--- src/rtl/mvp_pkg.sv ---
// Shared types and sizes for the matrix-vector operand path.
package mvp_pkg;

   localparam int N     = 4;
   localparam int W     = 16;
   localparam int IDXW  = (N * N > 1) ? $clog2(N * N) : 1;
   localparam int VIDXW = (N > 1) ? $clog2(N) : 1;

   typedef logic [W-1:0]    half_t;
   typedef logic [IDXW-1:0] idx_t;

   typedef enum logic [1:0] {
      IDLE,
      LOAD_MAT,
      LOAD_VEC,
      PRESENT
   } ldr_state_t;

   localparam idx_t MAT_LAST = idx_t'(N * N - 1);
   localparam idx_t VEC_LAST = idx_t'(N - 1);

endpackage

--- src/rtl/matrix_vector_loader.sv ---
// Serial-to-parallel operand loader: collects a row-major N x N matrix followed
// by an N-element vector from a valid/ready word stream, then holds both on
// registered outputs until the consumer takes them. Vector-only frames reuse
// the stored matrix.
//
// state    | meaning
// ---------+-------------------------------------------------------------
// IDLE     | waiting for the first word of a frame (samples in_vec_only)
// LOAD_MAT | storing matrix words, idx = next row-major element
// LOAD_VEC | storing vector words, idx = next vector element
// PRESENT  | operands held, out_valid=1, input stalled until handshake
module matrix_vector_loader
   import mvp_pkg::*;
(
   input  logic               clk,
   input  logic               rst_n,
   input  logic               flush,
   input  logic               in_valid,
   output logic               in_ready,
   input  logic [W-1:0]       in_data,
   input  logic               in_vec_only,
   output logic [N*N*W-1:0]   mat_flat,
   output logic [N*W-1:0]     vec_flat,
   output logic               mat_loaded,
   output logic               out_valid,
   input  logic               out_ready
);

   ldr_state_t        state_q, state_d;
   idx_t              idx_q, idx_d;
   logic              mat_loaded_q, mat_loaded_d;
   logic              out_valid_q, out_valid_d;
   logic              mat_we, vec_we;
   logic              accept;
   logic [VIDXW-1:0]  vec_idx;
   half_t             mat_q [N*N];
   half_t             vec_q [N];

   // in_ready is gated by rst_n so it reads 0 for the whole reset assertion
   assign in_ready   = rst_n && (state_q != PRESENT);
   assign accept     = in_valid && in_ready;
   assign vec_idx    = idx_q[VIDXW-1:0];
   assign mat_loaded = mat_loaded_q;
   assign out_valid  = out_valid_q;

   // Next-state, index and write-enable decode; flush overrides everything
   always_comb begin
      state_d      = state_q;
      idx_d        = idx_q;
      mat_loaded_d = mat_loaded_q;
      out_valid_d  = out_valid_q;
      mat_we       = 1'b0;
      vec_we       = 1'b0;
      if (flush) begin
         state_d     = IDLE;
         idx_d       = '0;
         out_valid_d = 1'b0;
         // a half-written matrix is no longer trustworthy
         if (state_q == LOAD_MAT) mat_loaded_d = 1'b0;
      end else begin
         unique case (state_q)
            IDLE: begin
               if (accept) begin
                  if (!in_vec_only) begin
                     mat_we       = 1'b1;
                     idx_d        = idx_t'(1);
                     mat_loaded_d = 1'b0;
                     state_d      = LOAD_MAT;
                  end else begin
                     vec_we = 1'b1;
                     if (N == 1) begin
                        idx_d       = '0;
                        out_valid_d = 1'b1;
                        state_d     = PRESENT;
                     end else begin
                        idx_d   = idx_t'(1);
                        state_d = LOAD_VEC;
                     end
                  end
               end
            end
            LOAD_MAT: begin
               if (accept) begin
                  mat_we = 1'b1;
                  if (idx_q == MAT_LAST) begin
                     idx_d        = '0;
                     mat_loaded_d = 1'b1;
                     state_d      = LOAD_VEC;
                  end else begin
                     idx_d = idx_q + idx_t'(1);
                  end
               end
            end
            LOAD_VEC: begin
               if (accept) begin
                  vec_we = 1'b1;
                  if (idx_q == VEC_LAST) begin
                     idx_d       = '0;
                     out_valid_d = 1'b1;
                     state_d     = PRESENT;
                  end else begin
                     idx_d = idx_q + idx_t'(1);
                  end
               end
            end
            PRESENT: begin
               if (out_valid_q && out_ready) begin
                  out_valid_d = 1'b0;
                  state_d     = IDLE;
               end
            end
            default: begin
               state_d = IDLE;
               idx_d   = '0;
            end
         endcase
      end
   end

   // Control registers
   always_ff @(posedge clk or negedge rst_n) begin
      if (!rst_n) begin
         state_q      <= IDLE;
         idx_q        <= '0;
         mat_loaded_q <= 1'b0;
         out_valid_q  <= 1'b0;
      end else begin
         state_q      <= state_d;
         idx_q        <= idx_d;
         mat_loaded_q <= mat_loaded_d;
         out_valid_q  <= out_valid_d;
      end
   end

   // Operand storage; written only on accepted words
   always_ff @(posedge clk or negedge rst_n) begin
      if (!rst_n) begin
         for (int i = 0; i < N * N; i++) mat_q[i] <= '0;
         for (int i = 0; i < N; i++)     vec_q[i] <= '0;
      end else begin
         if (mat_we) mat_q[idx_q]   <= in_data;
         if (vec_we) vec_q[vec_idx] <= in_data;
      end
   end

   // Flatten storage onto the output buses (pure wiring from flops)
   always_comb begin
      mat_flat = '0;
      vec_flat = '0;
      for (int i = 0; i < N * N; i++) mat_flat[i*W +: W] = mat_q[i];
      for (int i = 0; i < N; i++)     vec_flat[i*W +: W] = vec_q[i];
   end

endmodule
--- config.mk ---
export PLATFORM = asap7
export DESIGN_NAME = matrix_vector_loader
export DESIGN_NICKNAME = d
export VERILOG_FILES = /design/src/rtl/mvp_pkg.sv /design/src/rtl/matrix_vector_loader.sv
export SDC_FILE = /design/constraint.sdc
export NUM_CORES = 1
export LEC_CHECK = 0
export ABC_AREA = 0
export BUFFER_PORTS_ARGS = -buffer_cell BUFx2_ASAP7_75t_R
export CORE_MARGIN = 0.75
export CORE_UTILIZATION = 54
export CORNER = TC
export DETAILED_ROUTE_END_ITERATION = 12
export HOLD_SLACK_MARGIN = 10.0
export PLACE_DENSITY = 0.84
export REMOVE_ABC_BUFFERS = 1
export SLEW_MARGIN = 40
export SYNTH_ARGS = -nofsm -noshare
export SYNTH_HDL_FRONTEND = slang
export SYNTH_SLANG_ARGS = --single-unit
export TNS_END_PERCENT = 1
--- constraint.sdc ---
# times in ps, capacitances in fF
create_clock -name clk -period 630 [get_ports clk]
set_input_delay 63 -clock clk [delete_from_list [all_inputs] [get_ports clk]]
set_output_delay 63 -clock clk [all_outputs]
set_load 0.5 [all_outputs]
== After elaboration in Yosys (flattened, before gate mapping) ==
Index checks and enable logic that the tools add are counted.

* $add $sub $neg: 1
* Magnitude comparators: 4
* Equality and inequality tests: 14
* Multiplexer cells: 43
* Bitwise operators: 2
* Reduce and logical (&&, ||, !) cells: 13

{| class="wikitable"
|+ Operators with widths
! kind !! number
|-
| 256-bit bitwise mux || 1
|-
| 64-bit bitwise mux || 1
|-
| 16-bit demux with 4-bit select || 1
|-
| 16-bit demux with 2-bit select || 1
|-
| 16-bit 2-to-1 mux || 2
|-
| 4-bit 2-to-1 mux || 6
|-
| 3-bit != test (second input constant) || 6
|-
| 1-bit 2-to-1 mux || 17
|-
| 2-bit 2-to-1 mux || 8
|-
| 4-bit case mux with 3 select lines || 1
|-
| 6-bit AND reduction || 2
|-
| 1-bit case mux with 2 select lines || 4
|-
| 2-bit case mux with 4 select lines || 1
|-
| 4-bit AND reduction || 2
|-
| 5-bit >= comparator (second input constant) || 1
|-
| 1-bit logical AND || 5
|-
| 5-bit by 1-bit less-than comparator with 1-bit output (second input constant) || 1
|-
| 4-bit NOT with 5-bit output || 1
|-
| 4-bit by 1-bit adder with 4-bit output (second input constant) || 1
|-
| 2-bit equality test (second input constant) || 2
|-
| 4-bit by 2-bit equality test with 1-bit output (second input constant) || 1
|-
| 4-bit equality test (second input constant) || 1
|-
| 4-bit nonzero test || 1
|-
| 3-bit >= comparator (second input constant) || 1
|-
| other kinds (9) || 9
|}

* Flip-flop bits (word level): 328
* Input port bits: 22
* Output and inout port bits: 323
* Logic and storage cells: 101

== Depth between registers and ports, before layout ==
Gate-level depths: netlist of run 1.

* Depth in word-level cells: 6
* Mapped depth: 8
* Mapped depth without buffers: 5

== Worst setup path before layout of run 1 ==
Ideal clock, no wire load.

* Path type: reg-to-reg
* Start point: reg state_q[0]
* End point: reg mat_q, in the netlist mat_flat[219]
* Setup time: 18.8 ps
* Arrival: 275.8 ps
* Required time: 611.2 ps
* Setup slack: 335.3 ps
* Stages on the path, launching flop included: 8
* Path buffers: 2
* Period minus slack after synthesis: 294.7 ps
* Path through: DFFASRHQNx1 AND2x2 OR4x1 OR5x1 BUFx3 BUFx3 NAND2x1 OA21x2

* Longest elaborated chain between the ends: 6
* Elaborated cells on any way between the ends: 9
* Classes of those cells: eq/ne (2); mux (4); reduce/logical (3)

{| class="wikitable"
|+ Ends and longest elaborated chain
! what !! RTL line !! RTL
|-
| from (decl) || matrix_vector_loader.sv:29 || <nowiki>ldr_state_t state_q, state_d;</nowiki>
|-
| from (signal assigned) || matrix_vector_loader.sv:128 || <nowiki>state_q <= state_d;</nowiki>
|-
| 2-bit != test || matrix_vector_loader.sv:40 || <nowiki>assign in_ready = rst_n && (state_q != PRESENT);</nowiki>
|-
| 1-bit logical AND || matrix_vector_loader.sv:40 ||
|-
| 1-bit logical AND || matrix_vector_loader.sv:41 || <nowiki>assign accept = in_valid && in_ready;</nowiki>
|-
| 1-bit 2-to-1 mux (on tied branches) || matrix_vector_loader.sv:83, matrix_vector_loader.sv:63 ||
|-
| 1-bit case mux with 2 select lines * || matrix_vector_loader.sv:61 || <nowiki>unique case (state_q)</nowiki>
|-
| 1-bit 2-to-1 mux * || matrix_vector_loader.sv:54 || <nowiki>if (flush) begin</nowiki>
|-
| to (signal, indexed assignment) || matrix_vector_loader.sv:141 || <nowiki>if (mat_we) mat_q[idx_q] <= in_data;</nowiki>
|-
| to (decl) || matrix_vector_loader.sv:36 || <nowiki>half_t mat_q [N*N];</nowiki>
|}

Every way passes the cells marked *; elsewhere a longest branch is shown, timed or not.
A chain may end at the register's enable or synchronous reset.

== Final worst setup path of run 1 ==
* Start point: reg state_q[0]
* End point: reg mat_q, in the netlist mat_flat[183]

The elaborated chain is that of the path after synthesis.

==> results of run 1 <==
-- worst min-delay path: stages --
cell	delay (ps)
BUFx2	19
OA21x2	24
OA211x2	29
-- report_power, final --
part	internal (mW)	switching, mW	leakage [nW]
combinational	0.140	0.120	135
clock	0.280	0.215	12.7
sequential	0.635	0.0527	65.7
total	1.05	0.388	213
-- sequential cells by signal, summed over array words and instances (netlist names) --
register    flops
out_valid       1
idx_q           4
state_q         2
vec_flat       64
mat_loaded      1
mat_flat      256
-- stage by stage --
step	instances	cell area, um^2	utilization, %
after CTS	2272	261	66.4
after global routing	2275	261	66.6
after detailed placement	2203	251	63.9
after floorplan	1699	220	-
after global placement	2200	250	63.8
final	2275	261	66.6
-- how the worst max path moves through the flow --
stage	cells past startpoint	from	slack (ps)	to
floorplan	5	state_q[0]	233	mat_flat[208]
global route	5	state_q[0]	232	mat_flat[162]
CTS	5	state_q[0]	247	mat_flat[162]
global placement	6	rst_n	204	mat_flat[65]
detailed placement	4	rst_n	240	mat_flat[183]
finish	4	state_q[0]	238	mat_flat[183]
-- cells in the mapped netlist, drive strengths merged --
| master | count |
|---|---|
| AND2 | 6 |
| AND3 | 8 |
| AND4 | 10 |
| AND5 | 4 |
| AO21 | 243 |
| AO221 | 1 |
| AO31 | 1 |
| AO32 | 1 |
| AOI21 | 2 |
| BUF | 105 |
| DFFASRHQN | 328 |
| INV | 331 |
| NAND2 | 84 |
| NOR2 | 247 |
| OA21 | 83 |
| OA211 | 7 |
| OA222 | 1 |
| OAI21 | 2 |
| OR3 | 3 |
| OR4 | 6 |
| OR5 | 2 |
| TIEHI | 1 |
| XNOR2 | 1 |
-- per-layer routing --
layer	routed length [um]	share of wire, %	track usage, %	up-vias
M3	2320	47	24.4	1306
M1	-	-	-	5360
M2	1630	33	30.4	8225
M4	762	16	4.87	245
M6	0	0	0	0
M5	193	3.9	3.45	0
M7	0	0	0	-
-- cells by family (layout without fill, tap and decap cells) --
logic type	count (synthesis)	in the layout	synth area share [%]
AO/OA/AOI/OAI	341	341	15.2
buffers and inverters	436	761	11.1
AND/OR/NAND/NOR	370	370	15.8
XOR/XNOR	1	1	0.0747
flip-flops	328	328	57.9
other	1	328	0.0204
-- cell type report --
class	count	area, um^2
clock buffers	63	9.42
clock inverters	3	0.219
fillers	1933	131
inverters	331	14.5
multi-input cells	712	66.6
flip-flops and latches	328	124
well taps	146	4.26
tie cells	328	14.3
repair buffers	364	27.7
==> results by group, run 1 <==
Critical path
  – Kind of critical path: flop to flop
  – CP Capture Type: flop
  – FF-to-FF Start: state_q[0]
  – Crit path largest cell delay: 100 ps
  – Slowest stage cell, crit path: DFFASRHQNx1
  – R2R depth: 4
  – Critical path cell sequence: NAND2x1 -> AND5x2 -> AND4x2 -> AO21x2
  – Flop2flop setup slack: 238 ps
  – CP arrival: between 400 and 500 ps
  – Max FO, Critical Path: 32
  – Crit start category: flop
  – Crit-path leading delay family: simple AND/OR/NAND/NOR gates
  – Worst R2R End: mat_flat[183]
  – CP required: between 700 and 800 ps
  – WP buf/inv: 0

Power
  – Max VDD drop: approximately 0.0019 V
  – Pwr Density: around 5500 nW/um^2
  – Power consumption: approximately 1.4 mW
  – Leakage power total: ~210 nW

Worst hold path
  – Hold path startpoint: in_vec_only
  – Worst Hold Depth: 3
  – Hold Crit Class: input pin to flop
  – Hold Path End: state_q[1]

Global route
  – All-Layer GR Usage: approximately an eighth
  – Largest net degree at the start of global routing: between 100 and 150
  – Vias in the first global route: 13,800
  – Overflow after GRT: 0
  – First-pass GRT wire length: 7.45 mm

Run status
  – Status: finished clean

Clock tree
  – Clock buffer depth: 3
  – Post CTS Setup Buffer Count: 0
  – Hold-fix buffers, CTS: 3
  – Root buf cell: BUFx4
  – Num Clock Sinks: ~330
  – CTS tree: built
  – CTS clk-pin slew, worst paths: about 15 ps
  – Clock Latency Late Sink: ~100 ps
  – H-tree levels: 2
  – CTS Buf Count: 39

Timing
  – Slew Viols, Final: 0
  – Hold_ws: about 23 ps
  – Slew headroom: approximately 43%
  – Setup TNS: 0 ps
  – Maximum clock rate: approximately 2600 MHz
  – Unrepaired setup endpoints after global routing: false
  – Final Cycle Share: 62.2%
  – Endpoints failing setup: 0
  – Clk_skew: 8.12 ps
  – Final setup margin: 238 ps
  – Final hold violations: 0
  – Worst-margin pin slew: about 180 ps
  – Fin crit period: between 300 and 400 ps

Yosys
  – Post-synth top area share: 57.9%
  – Top cells by area, synth: DFFASRHQNx1, NOR2x1, AO21x1
  – Flops & latches, synth: between 300 and 400
  – Sequential fraction of the synthesis area: between 50 and 60%
  – Synth Cell Area: between 200 and 250 um^2
  – Largest area contributor in the netlist: DFFASRHQNx1
  – Synth unique cells: 29
  – Synth warnings: 1
  – Mean post-synth cell area: 0.145 um^2
  – Post-Synthesis Cells: 1,477

Place
  – Place WS: ~240 ps
  – Routability Congestion: ~0.58
  – IO Port Bufs: 344
  – Dpl hpwl: approximately 3.2 mm

Floorplan
  – Initial core utilization: 54.7%
  – Die area: 460 um^2
  – Die Span Y: between 20 and 25 um
  – DIE WIDTH: 21.4 um
  – # IOs: 345
  – Row count: 73
  – Core area: 393 um^2

Layout
  – Most frequent cells in the layout: BUFx2, INVx1, DFFASRHQNx1, TIEHIx1, NOR2x1
  – ANT cells: 0
  – Share of layout cells above drive strength 1: between 20% and 30%
  – Final nets: roughly 2,100
  – Most common cell after layout, fill and taps aside: BUFx2
  – Synthesis-to-layout area growth: 21.7%

Job
  – Max-Cap Viols: 0

Detailed routing
  – Detailed Routing Iterations Pass 1: 4
  – Initial drt markers: ~480
  – WL final: about 4.9 mm
  – Routed vias/inst: 6.65
  – DRC violations left: 0
  – DR vias: 15,100
  – Drt wl/cell: between 2 and 2.5 um
  – Routed Antenna Nets: 0
No activity file was read; power rests on OpenSTA's default activity.
==> run 2: changes to the inputs <==
clock period = 405 ps   (was 630 ps; I/O delays follow)
==> results by group, run 2 (synthesis results as in run 1) <==
Clock tree
  – Post CTS Setup Buffer Count: 0 (unchanged)
  – Clock buffer depth: 3 (unchanged)
  – Root buf cell: BUFx4 (unchanged)
  – Num Clock Sinks: 328 (unchanged)
  – CTS clk-pin slew, worst paths: 15 ps (about the same)
  – Clock Latency Late Sink: 99 ps (was 100 ps)
  – CTS tree: built (unchanged)
  – Hold-fix buffers, CTS: 28 (was 3)
  – CTS resizes: 0
  – CTS Buf Count: 39 (unchanged)
  – H-tree levels: 2 (unchanged)

Detailed routing
  – DRC violations left: 0 (unchanged)
  – M2 WL: 1.66 mm (was 1.63 mm)
  – DR WL M3: 2.46 mm (was 2.32 mm)
  – Detailed Routing Iterations Pass 1: 4 (unchanged)
  – Drt wl/cell: 2.19 um (was 2.16 um)
  – DR vias: 15,300 (was 15,100)
  – WL final: 5.06 mm (was 4.91 mm)
  – Routed Antenna Nets: 0 (unchanged)
  – M4 routed WL: 746 um (was 762 um)
  – Initial drt markers: 458 (was 479)
  – Routed vias/inst: 6.64 (was 6.65)

Power
  – Pwr Density: 8530 nW/um^2 (was 5520 nW/um^2)
  – Leakage power total: 218 nW (was 213 nW)
  – Max VDD drop: 0.00339 V (was 0.00187 V)

Timing
  – Maximum clock rate: 2920 MHz (was 2550 MHz)
  – Worst-margin pin slew: 182 ps (was 183 ps)
  – Slew Viols, Final: 0 (unchanged)
  – Final Cycle Share: 84.7% (was 62.2%)
  – Setup TNS: 0 ps (unchanged)
  – Fin crit period: 343 ps (was 392 ps)
  – Final hold violations: 0 (unchanged)
  – Hold_ws: 20.6 ps (was 23.1 ps)
  – Slew headroom: 43.2% (was 42.7%)
  – Endpoints failing setup: 0 (unchanged)
  – Unrepaired setup endpoints after global routing: false (unchanged)
  – Final setup margin: 62.1 ps (was 238 ps)
  – Clk_skew: 6.80 ps (was 8.12 ps)

Floorplan
  – # IOs: 345 (unchanged)
  – Die area: 460 um^2 (unchanged)
  – DIE WIDTH: 21.4 um (unchanged)
  – Core area: 393 um^2 (unchanged)
  – Initial core utilization: 54.7% (unchanged)
  – Row count: 73 (unchanged)
  – Die Span Y: 21.4 um (unchanged)

Job
  – Max-Cap Viols: 0 (unchanged)

Critical path
  – Worst R2R End: mat_flat[212] (was mat_flat[183])
  – CP arrival: 422 ps (was 469 ps)
  – CP Capture Type: flop (unchanged)
  – Max FO, Critical Path: 32 (unchanged)
  – Critical Path Start: state_q[1] (was state_q[0])
  – Crit start category: flop (unchanged)
  – CP required: 484 ps (was 707 ps)
  – Flop2flop setup slack: 62 ps (was 238 ps)
  – Setup crit end: mat_flat[212] (was mat_flat[183])
  – FF-to-FF Start: state_q[1] (was state_q[0])
  – Kind of critical path: flop to flop (unchanged)
  – R2R depth: 6 (was 4)

Global route
  – All-Layer GR Usage: 13.1% (was 12.7%)
  – Vias in the first global route: 14,100 (was 13,800)
  – Overflow after GRT: 0 (unchanged)
  – Largest net degree at the start of global routing: 96 (was 123)
  – First-pass GRT wire length: 7.68 mm (was 7.45 mm)

Layout
  – Share of layout cells above drive strength 1: 29.4% (was 28.3%)
  – Final nets: 2,161 (was 2,126)
  – Most common cell after layout, fill and taps aside: BUFx2 (unchanged)
  – Fin util: 67.5% (was 66.6%)
  – Most frequent cells in the layout: BUFx2, INVx1, DFFASRHQNx1, TIEHIx1, NOR2x1 (unchanged)
  – Max reg flops: 256 (unchanged)
  – Design area: 265 um^2 (was 261 um^2)
  – Synthesis-to-layout area growth: 23.4% (was 21.7%)
  – ANT cells: 0 (unchanged)

Place
  – Dpl cell area: 252 um^2 (was 251 um^2)
  – Place WS: 74.1 ps (was 240 ps)
  – Dpl hpwl: 3.35 mm (was 3.22 mm)
  – Routability Congestion: 0.578 (was 0.577)
  – IO Port Bufs: 344 (unchanged)

Run status
  – Status: finished clean (unchanged)

Worst hold path
  – Hold Crit Class: input pin to flop (unchanged)
## run 2: per-layer routing
layer | vias up | GRT usage [%]
M7 | - | 0
M6 | 0 | 0
M1 | 5429 | -
M2 | 8338 | 30.9
M4 | 233 | 5.01
M3 | 1324 | 26.0
M5 | 2 | 3.00
## run 2: worst min-delay path by stage
stage                      from             to  depth (start not counted)
finish              in_data[10]   vec_flat[10]                          3
global placement          rst_n  mat_flat[202]                          1
detailed placement        rst_n  mat_flat[202]                          1
global route        in_data[10]   vec_flat[10]                          3
CTS                       rst_n  mat_flat[201]                          5
floorplan                 rst_n       idx_q[0]                          0
## run 2: cell type report
type | count | area, um^2
Multi-Input combinational cell | 712 | 66.6
Timing Repair Buffer | 399 | 31.2
Tap cell | 146 | 4.26
Fill cell | 1884 | 128
Tie cell | 328 | 14.3
Sequential cell | 328 | 124
Inverter | 331 | 14.5
Clock buffer | 65 | 9.74
## run 2: where the power goes
group / internal [mW] / total (mW) / leakage (nW) / switching [mW]
clock: 0.447 / 0.776 / 12.8 / 0.330
combinational: 0.224 / 0.419 / 140 / 0.194
sequential: 0.987 / 1.07 / 65.7 / 0.0792
total: 1.66 / 2.26 / 218 / 0.603
## run 2: through the flow
step | power (mW) | instances
after floorplan | 1.30 | 1699
after global placement | 1.48 | 2213
after detailed placement | 1.49 | 2214
after CTS | 2.26 | 2307
after global routing | 2.33 | 2309
final | 2.26 | 2309
## run 2: critical path, cell delays in order (launching register included)
cell and delay, ps:
DFFASRHQNx1 75, INVx1 29, OR4x1 50, OR5x1 52, BUFx3 45, NAND2x1 27
OA21x2 25
==> run 3: changes to the inputs <==
clock period = 350 ps   (was 405 ps; I/O delays follow)
==> results by group, run 3 (synthesis results as in run 1) <==
Run status
  – Status: finished clean (unchanged)

Global route
  – All-Layer GR Usage: 12.9% (was 13.1%)
  – Largest net degree at the start of global routing: 177 (was 96)
  – First-pass GRT wire length: 7.61 mm (was 7.68 mm)
  – Overflow after GRT: 0 (unchanged)
  – Vias in the first global route: 14,100 (about the same)

Floorplan
  – Core area: 393 um^2 (unchanged)
  – DIE WIDTH: 21.4 um (unchanged)
  – Die Span Y: 21.4 um (unchanged)
  – Row count: 73 (unchanged)
  – # IOs: 345 (unchanged)
  – Initial core utilization: 54.7% (unchanged)
  – Die area: 460 um^2 (unchanged)

Critical path
  – Kind of critical path: flop to flop (unchanged)
  – Crit start category: flop (unchanged)
  – Flop2flop setup slack: 13 ps (was 62 ps)
  – Max FO, Critical Path: 32 (unchanged)
  – CP arrival: 412 ps (was 422 ps)
  – CP required: 425 ps (was 484 ps)
  – CP Capture Type: flop (unchanged)

Worst hold path
  – Hold Crit Class: input pin to flop (unchanged)

Layout
  – Final nets: 2,166 (was 2,161)
  – Max reg flops: 256 (unchanged)
  – Design area: 266 um^2 (was 265 um^2)
  – Most common cell after layout, fill and taps aside: BUFx2 (unchanged)
  – Synthesis-to-layout area growth: 23.8% (was 23.4%)
  – Share of layout cells above drive strength 1: 29.6% (was 29.4%)
  – Most frequent cells in the layout: BUFx2, INVx1, DFFASRHQNx1, TIEHIx1, NOR2x1 (unchanged)
  – ANT cells: 0 (unchanged)

Detailed routing
  – M4 routed WL: 750 um (was 746 um)
  – Initial drt markers: 481 (was 458)
  – Detailed Routing Iterations Pass 1: 4 (unchanged)
  – WL final: 4.96 mm (was 5.06 mm)
  – Routed Antenna Nets: 0 (unchanged)
  – DR WL M3: 2.37 mm (was 2.46 mm)
  – DR vias: 15,200 (was 15,300)
  – M2 WL: 1.65 mm (was 1.66 mm)
  – Routed vias/inst: 6.58 (was 6.64)
  – Drt wl/cell: 2.14 um (was 2.19 um)
  – DRC violations left: 0 (unchanged)
  – Top sig layer: M5

Timing
  – Worst-margin pin slew: 147 ps (was 182 ps)
  – Final hold violations: 0 (unchanged)
  – Setup TNS: 0 ps (unchanged)
  – Unrepaired setup endpoints after global routing: false (unchanged)
  – Slew Viols, Final: 0 (unchanged)
  – Clk_skew: 6.54 ps (was 6.80 ps)
  – Final Cycle Share: 96.1% (was 84.7%)
  – Maximum clock rate: 2970 MHz (was 2920 MHz)
  – Slew headroom: 54.1% (was 43.2%)
  – Fin crit period: 337 ps (was 343 ps)
  – Endpoints failing setup: 0 (unchanged)

Place
  – Dpl hpwl: 3.29 mm (was 3.35 mm)
  – Routability Congestion: 0.585 (was 0.578)
  – Dpl cell area: 254 um^2 (was 252 um^2)
  – IO Port Bufs: 344 (unchanged)

Clock tree
  – Root buf cell: BUFx4 (unchanged)
  – Clock Latency Late Sink: 96 ps (was 99 ps)
  – CTS Buf Count: 38 (was 39)
  – H-tree levels: 2 (unchanged)
  – Num Clock Sinks: 328 (unchanged)
  – CTS clk-pin slew, worst paths: 15 ps (about the same)
  – Clock buffer depth: 3 (unchanged)
  – CTS tree: built (unchanged)

Power
  – Logic pwr share: 18.8% (was 18.5%)
  – Leakage power total: 221 nW (was 218 nW)
  – Sw power: 0.692 mW (was 0.603 mW)
  – Pwr Density: 9700 nW/um^2 (was 8530 nW/um^2)
  – Seq pwr share: 47.8% (was 47.2%)
  – Sw frac: 26.9% (was 26.7%)
  – Clock power share: 33.4% (was 34.3%)
  – Internal Pwr Total: 1.89 mW (was 1.66 mW)
  – Max VDD drop: 0.00336 V (was 0.00339 V)
  – Power consumption: 2.58 mW (was 2.26 mW)

Job
  – Max-Cap Viols: 0 (unchanged)
run 3: final cells by class:
type / instances / area [um^2]
Inverter: 331 / 14.5
Tap cell: 146 / 4.26
Sequential cell: 328 / 124
Clock buffer: 63 / 9.11
Tie cell: 328 / 14.3
Multi-Input combinational cell: 712 / 66.6
Clock inverter: 1 / 0.0729
Timing Repair Buffer: 405 / 32.6
Fill cell: 1946 / 127
run 3: path summary, 6_finish.rpt:
check                                 from            end  cells after the start
min in group asynchronous            rst_n      out_valid                      6
worst min-delay path             out_ready     state_q[0]                      4
worst max register to register  state_q[0]  mat_flat[229]                      6
max in group asynchronous            rst_n  mat_flat[110]                     11
worst min register to register  mat_loaded     mat_loaded                      3
worst max-delay path            state_q[0]  mat_flat[229]                      6
run 3: power groups by stage:
stage / Clock (mW) / Combinational (mW) / Sequential, mW
final: 0.860 / 0.484 / 1.23
after global routing: 0.898 / 0.514 / 1.24
after CTS: 0.863 / 0.482 / 1.23
after detailed placement: 0 / 0.474 / 1.25
after global placement: 0 / 0.464 / 1.25
after floorplan: 0 / 0.266 / 1.24
run 3: timing repair:
action,4_1_cts,5_1_grt
setup buffers,0,0
gates resized for setup,0,0
hold buffers,30,0
endpoints found under the hold margin,487,0
run 3: critical path: stages (launching register included):
cell         delay (ps)
DFFASRHQNx1          75
AND2x2               32
OR4x1                50
OR5x1                53
BUFx3                46
NAND2x1              26
OA21x2               25
run 3: per-layer routing:
| metal | vias to the layer above | GRT usage, % |
|---|---|---|
| M1 | 5439 | - |
| M2 | 8262 | 31.2 |
| M3 | 1276 | 25.4 |
| M4 | 257 | 4.28 |
| M5 | 0 | 3.03 |
| M6 | 0 | 0 |
| M7 | - | 0 |
run 3: through the flow:
step	util [%]	std cells	hold slack [ps]	worst slack, ps
floorplan	-	1699	13.8	-47.3
global placement	64.4	2216	34.3	26.9
detailed placement	64.6	2218	34.3	22.8
CTS	67.5	2312	11.9	18.1
global route	67.7	2314	10.6	7.79
finish	67.7	2314	16.9	13.5
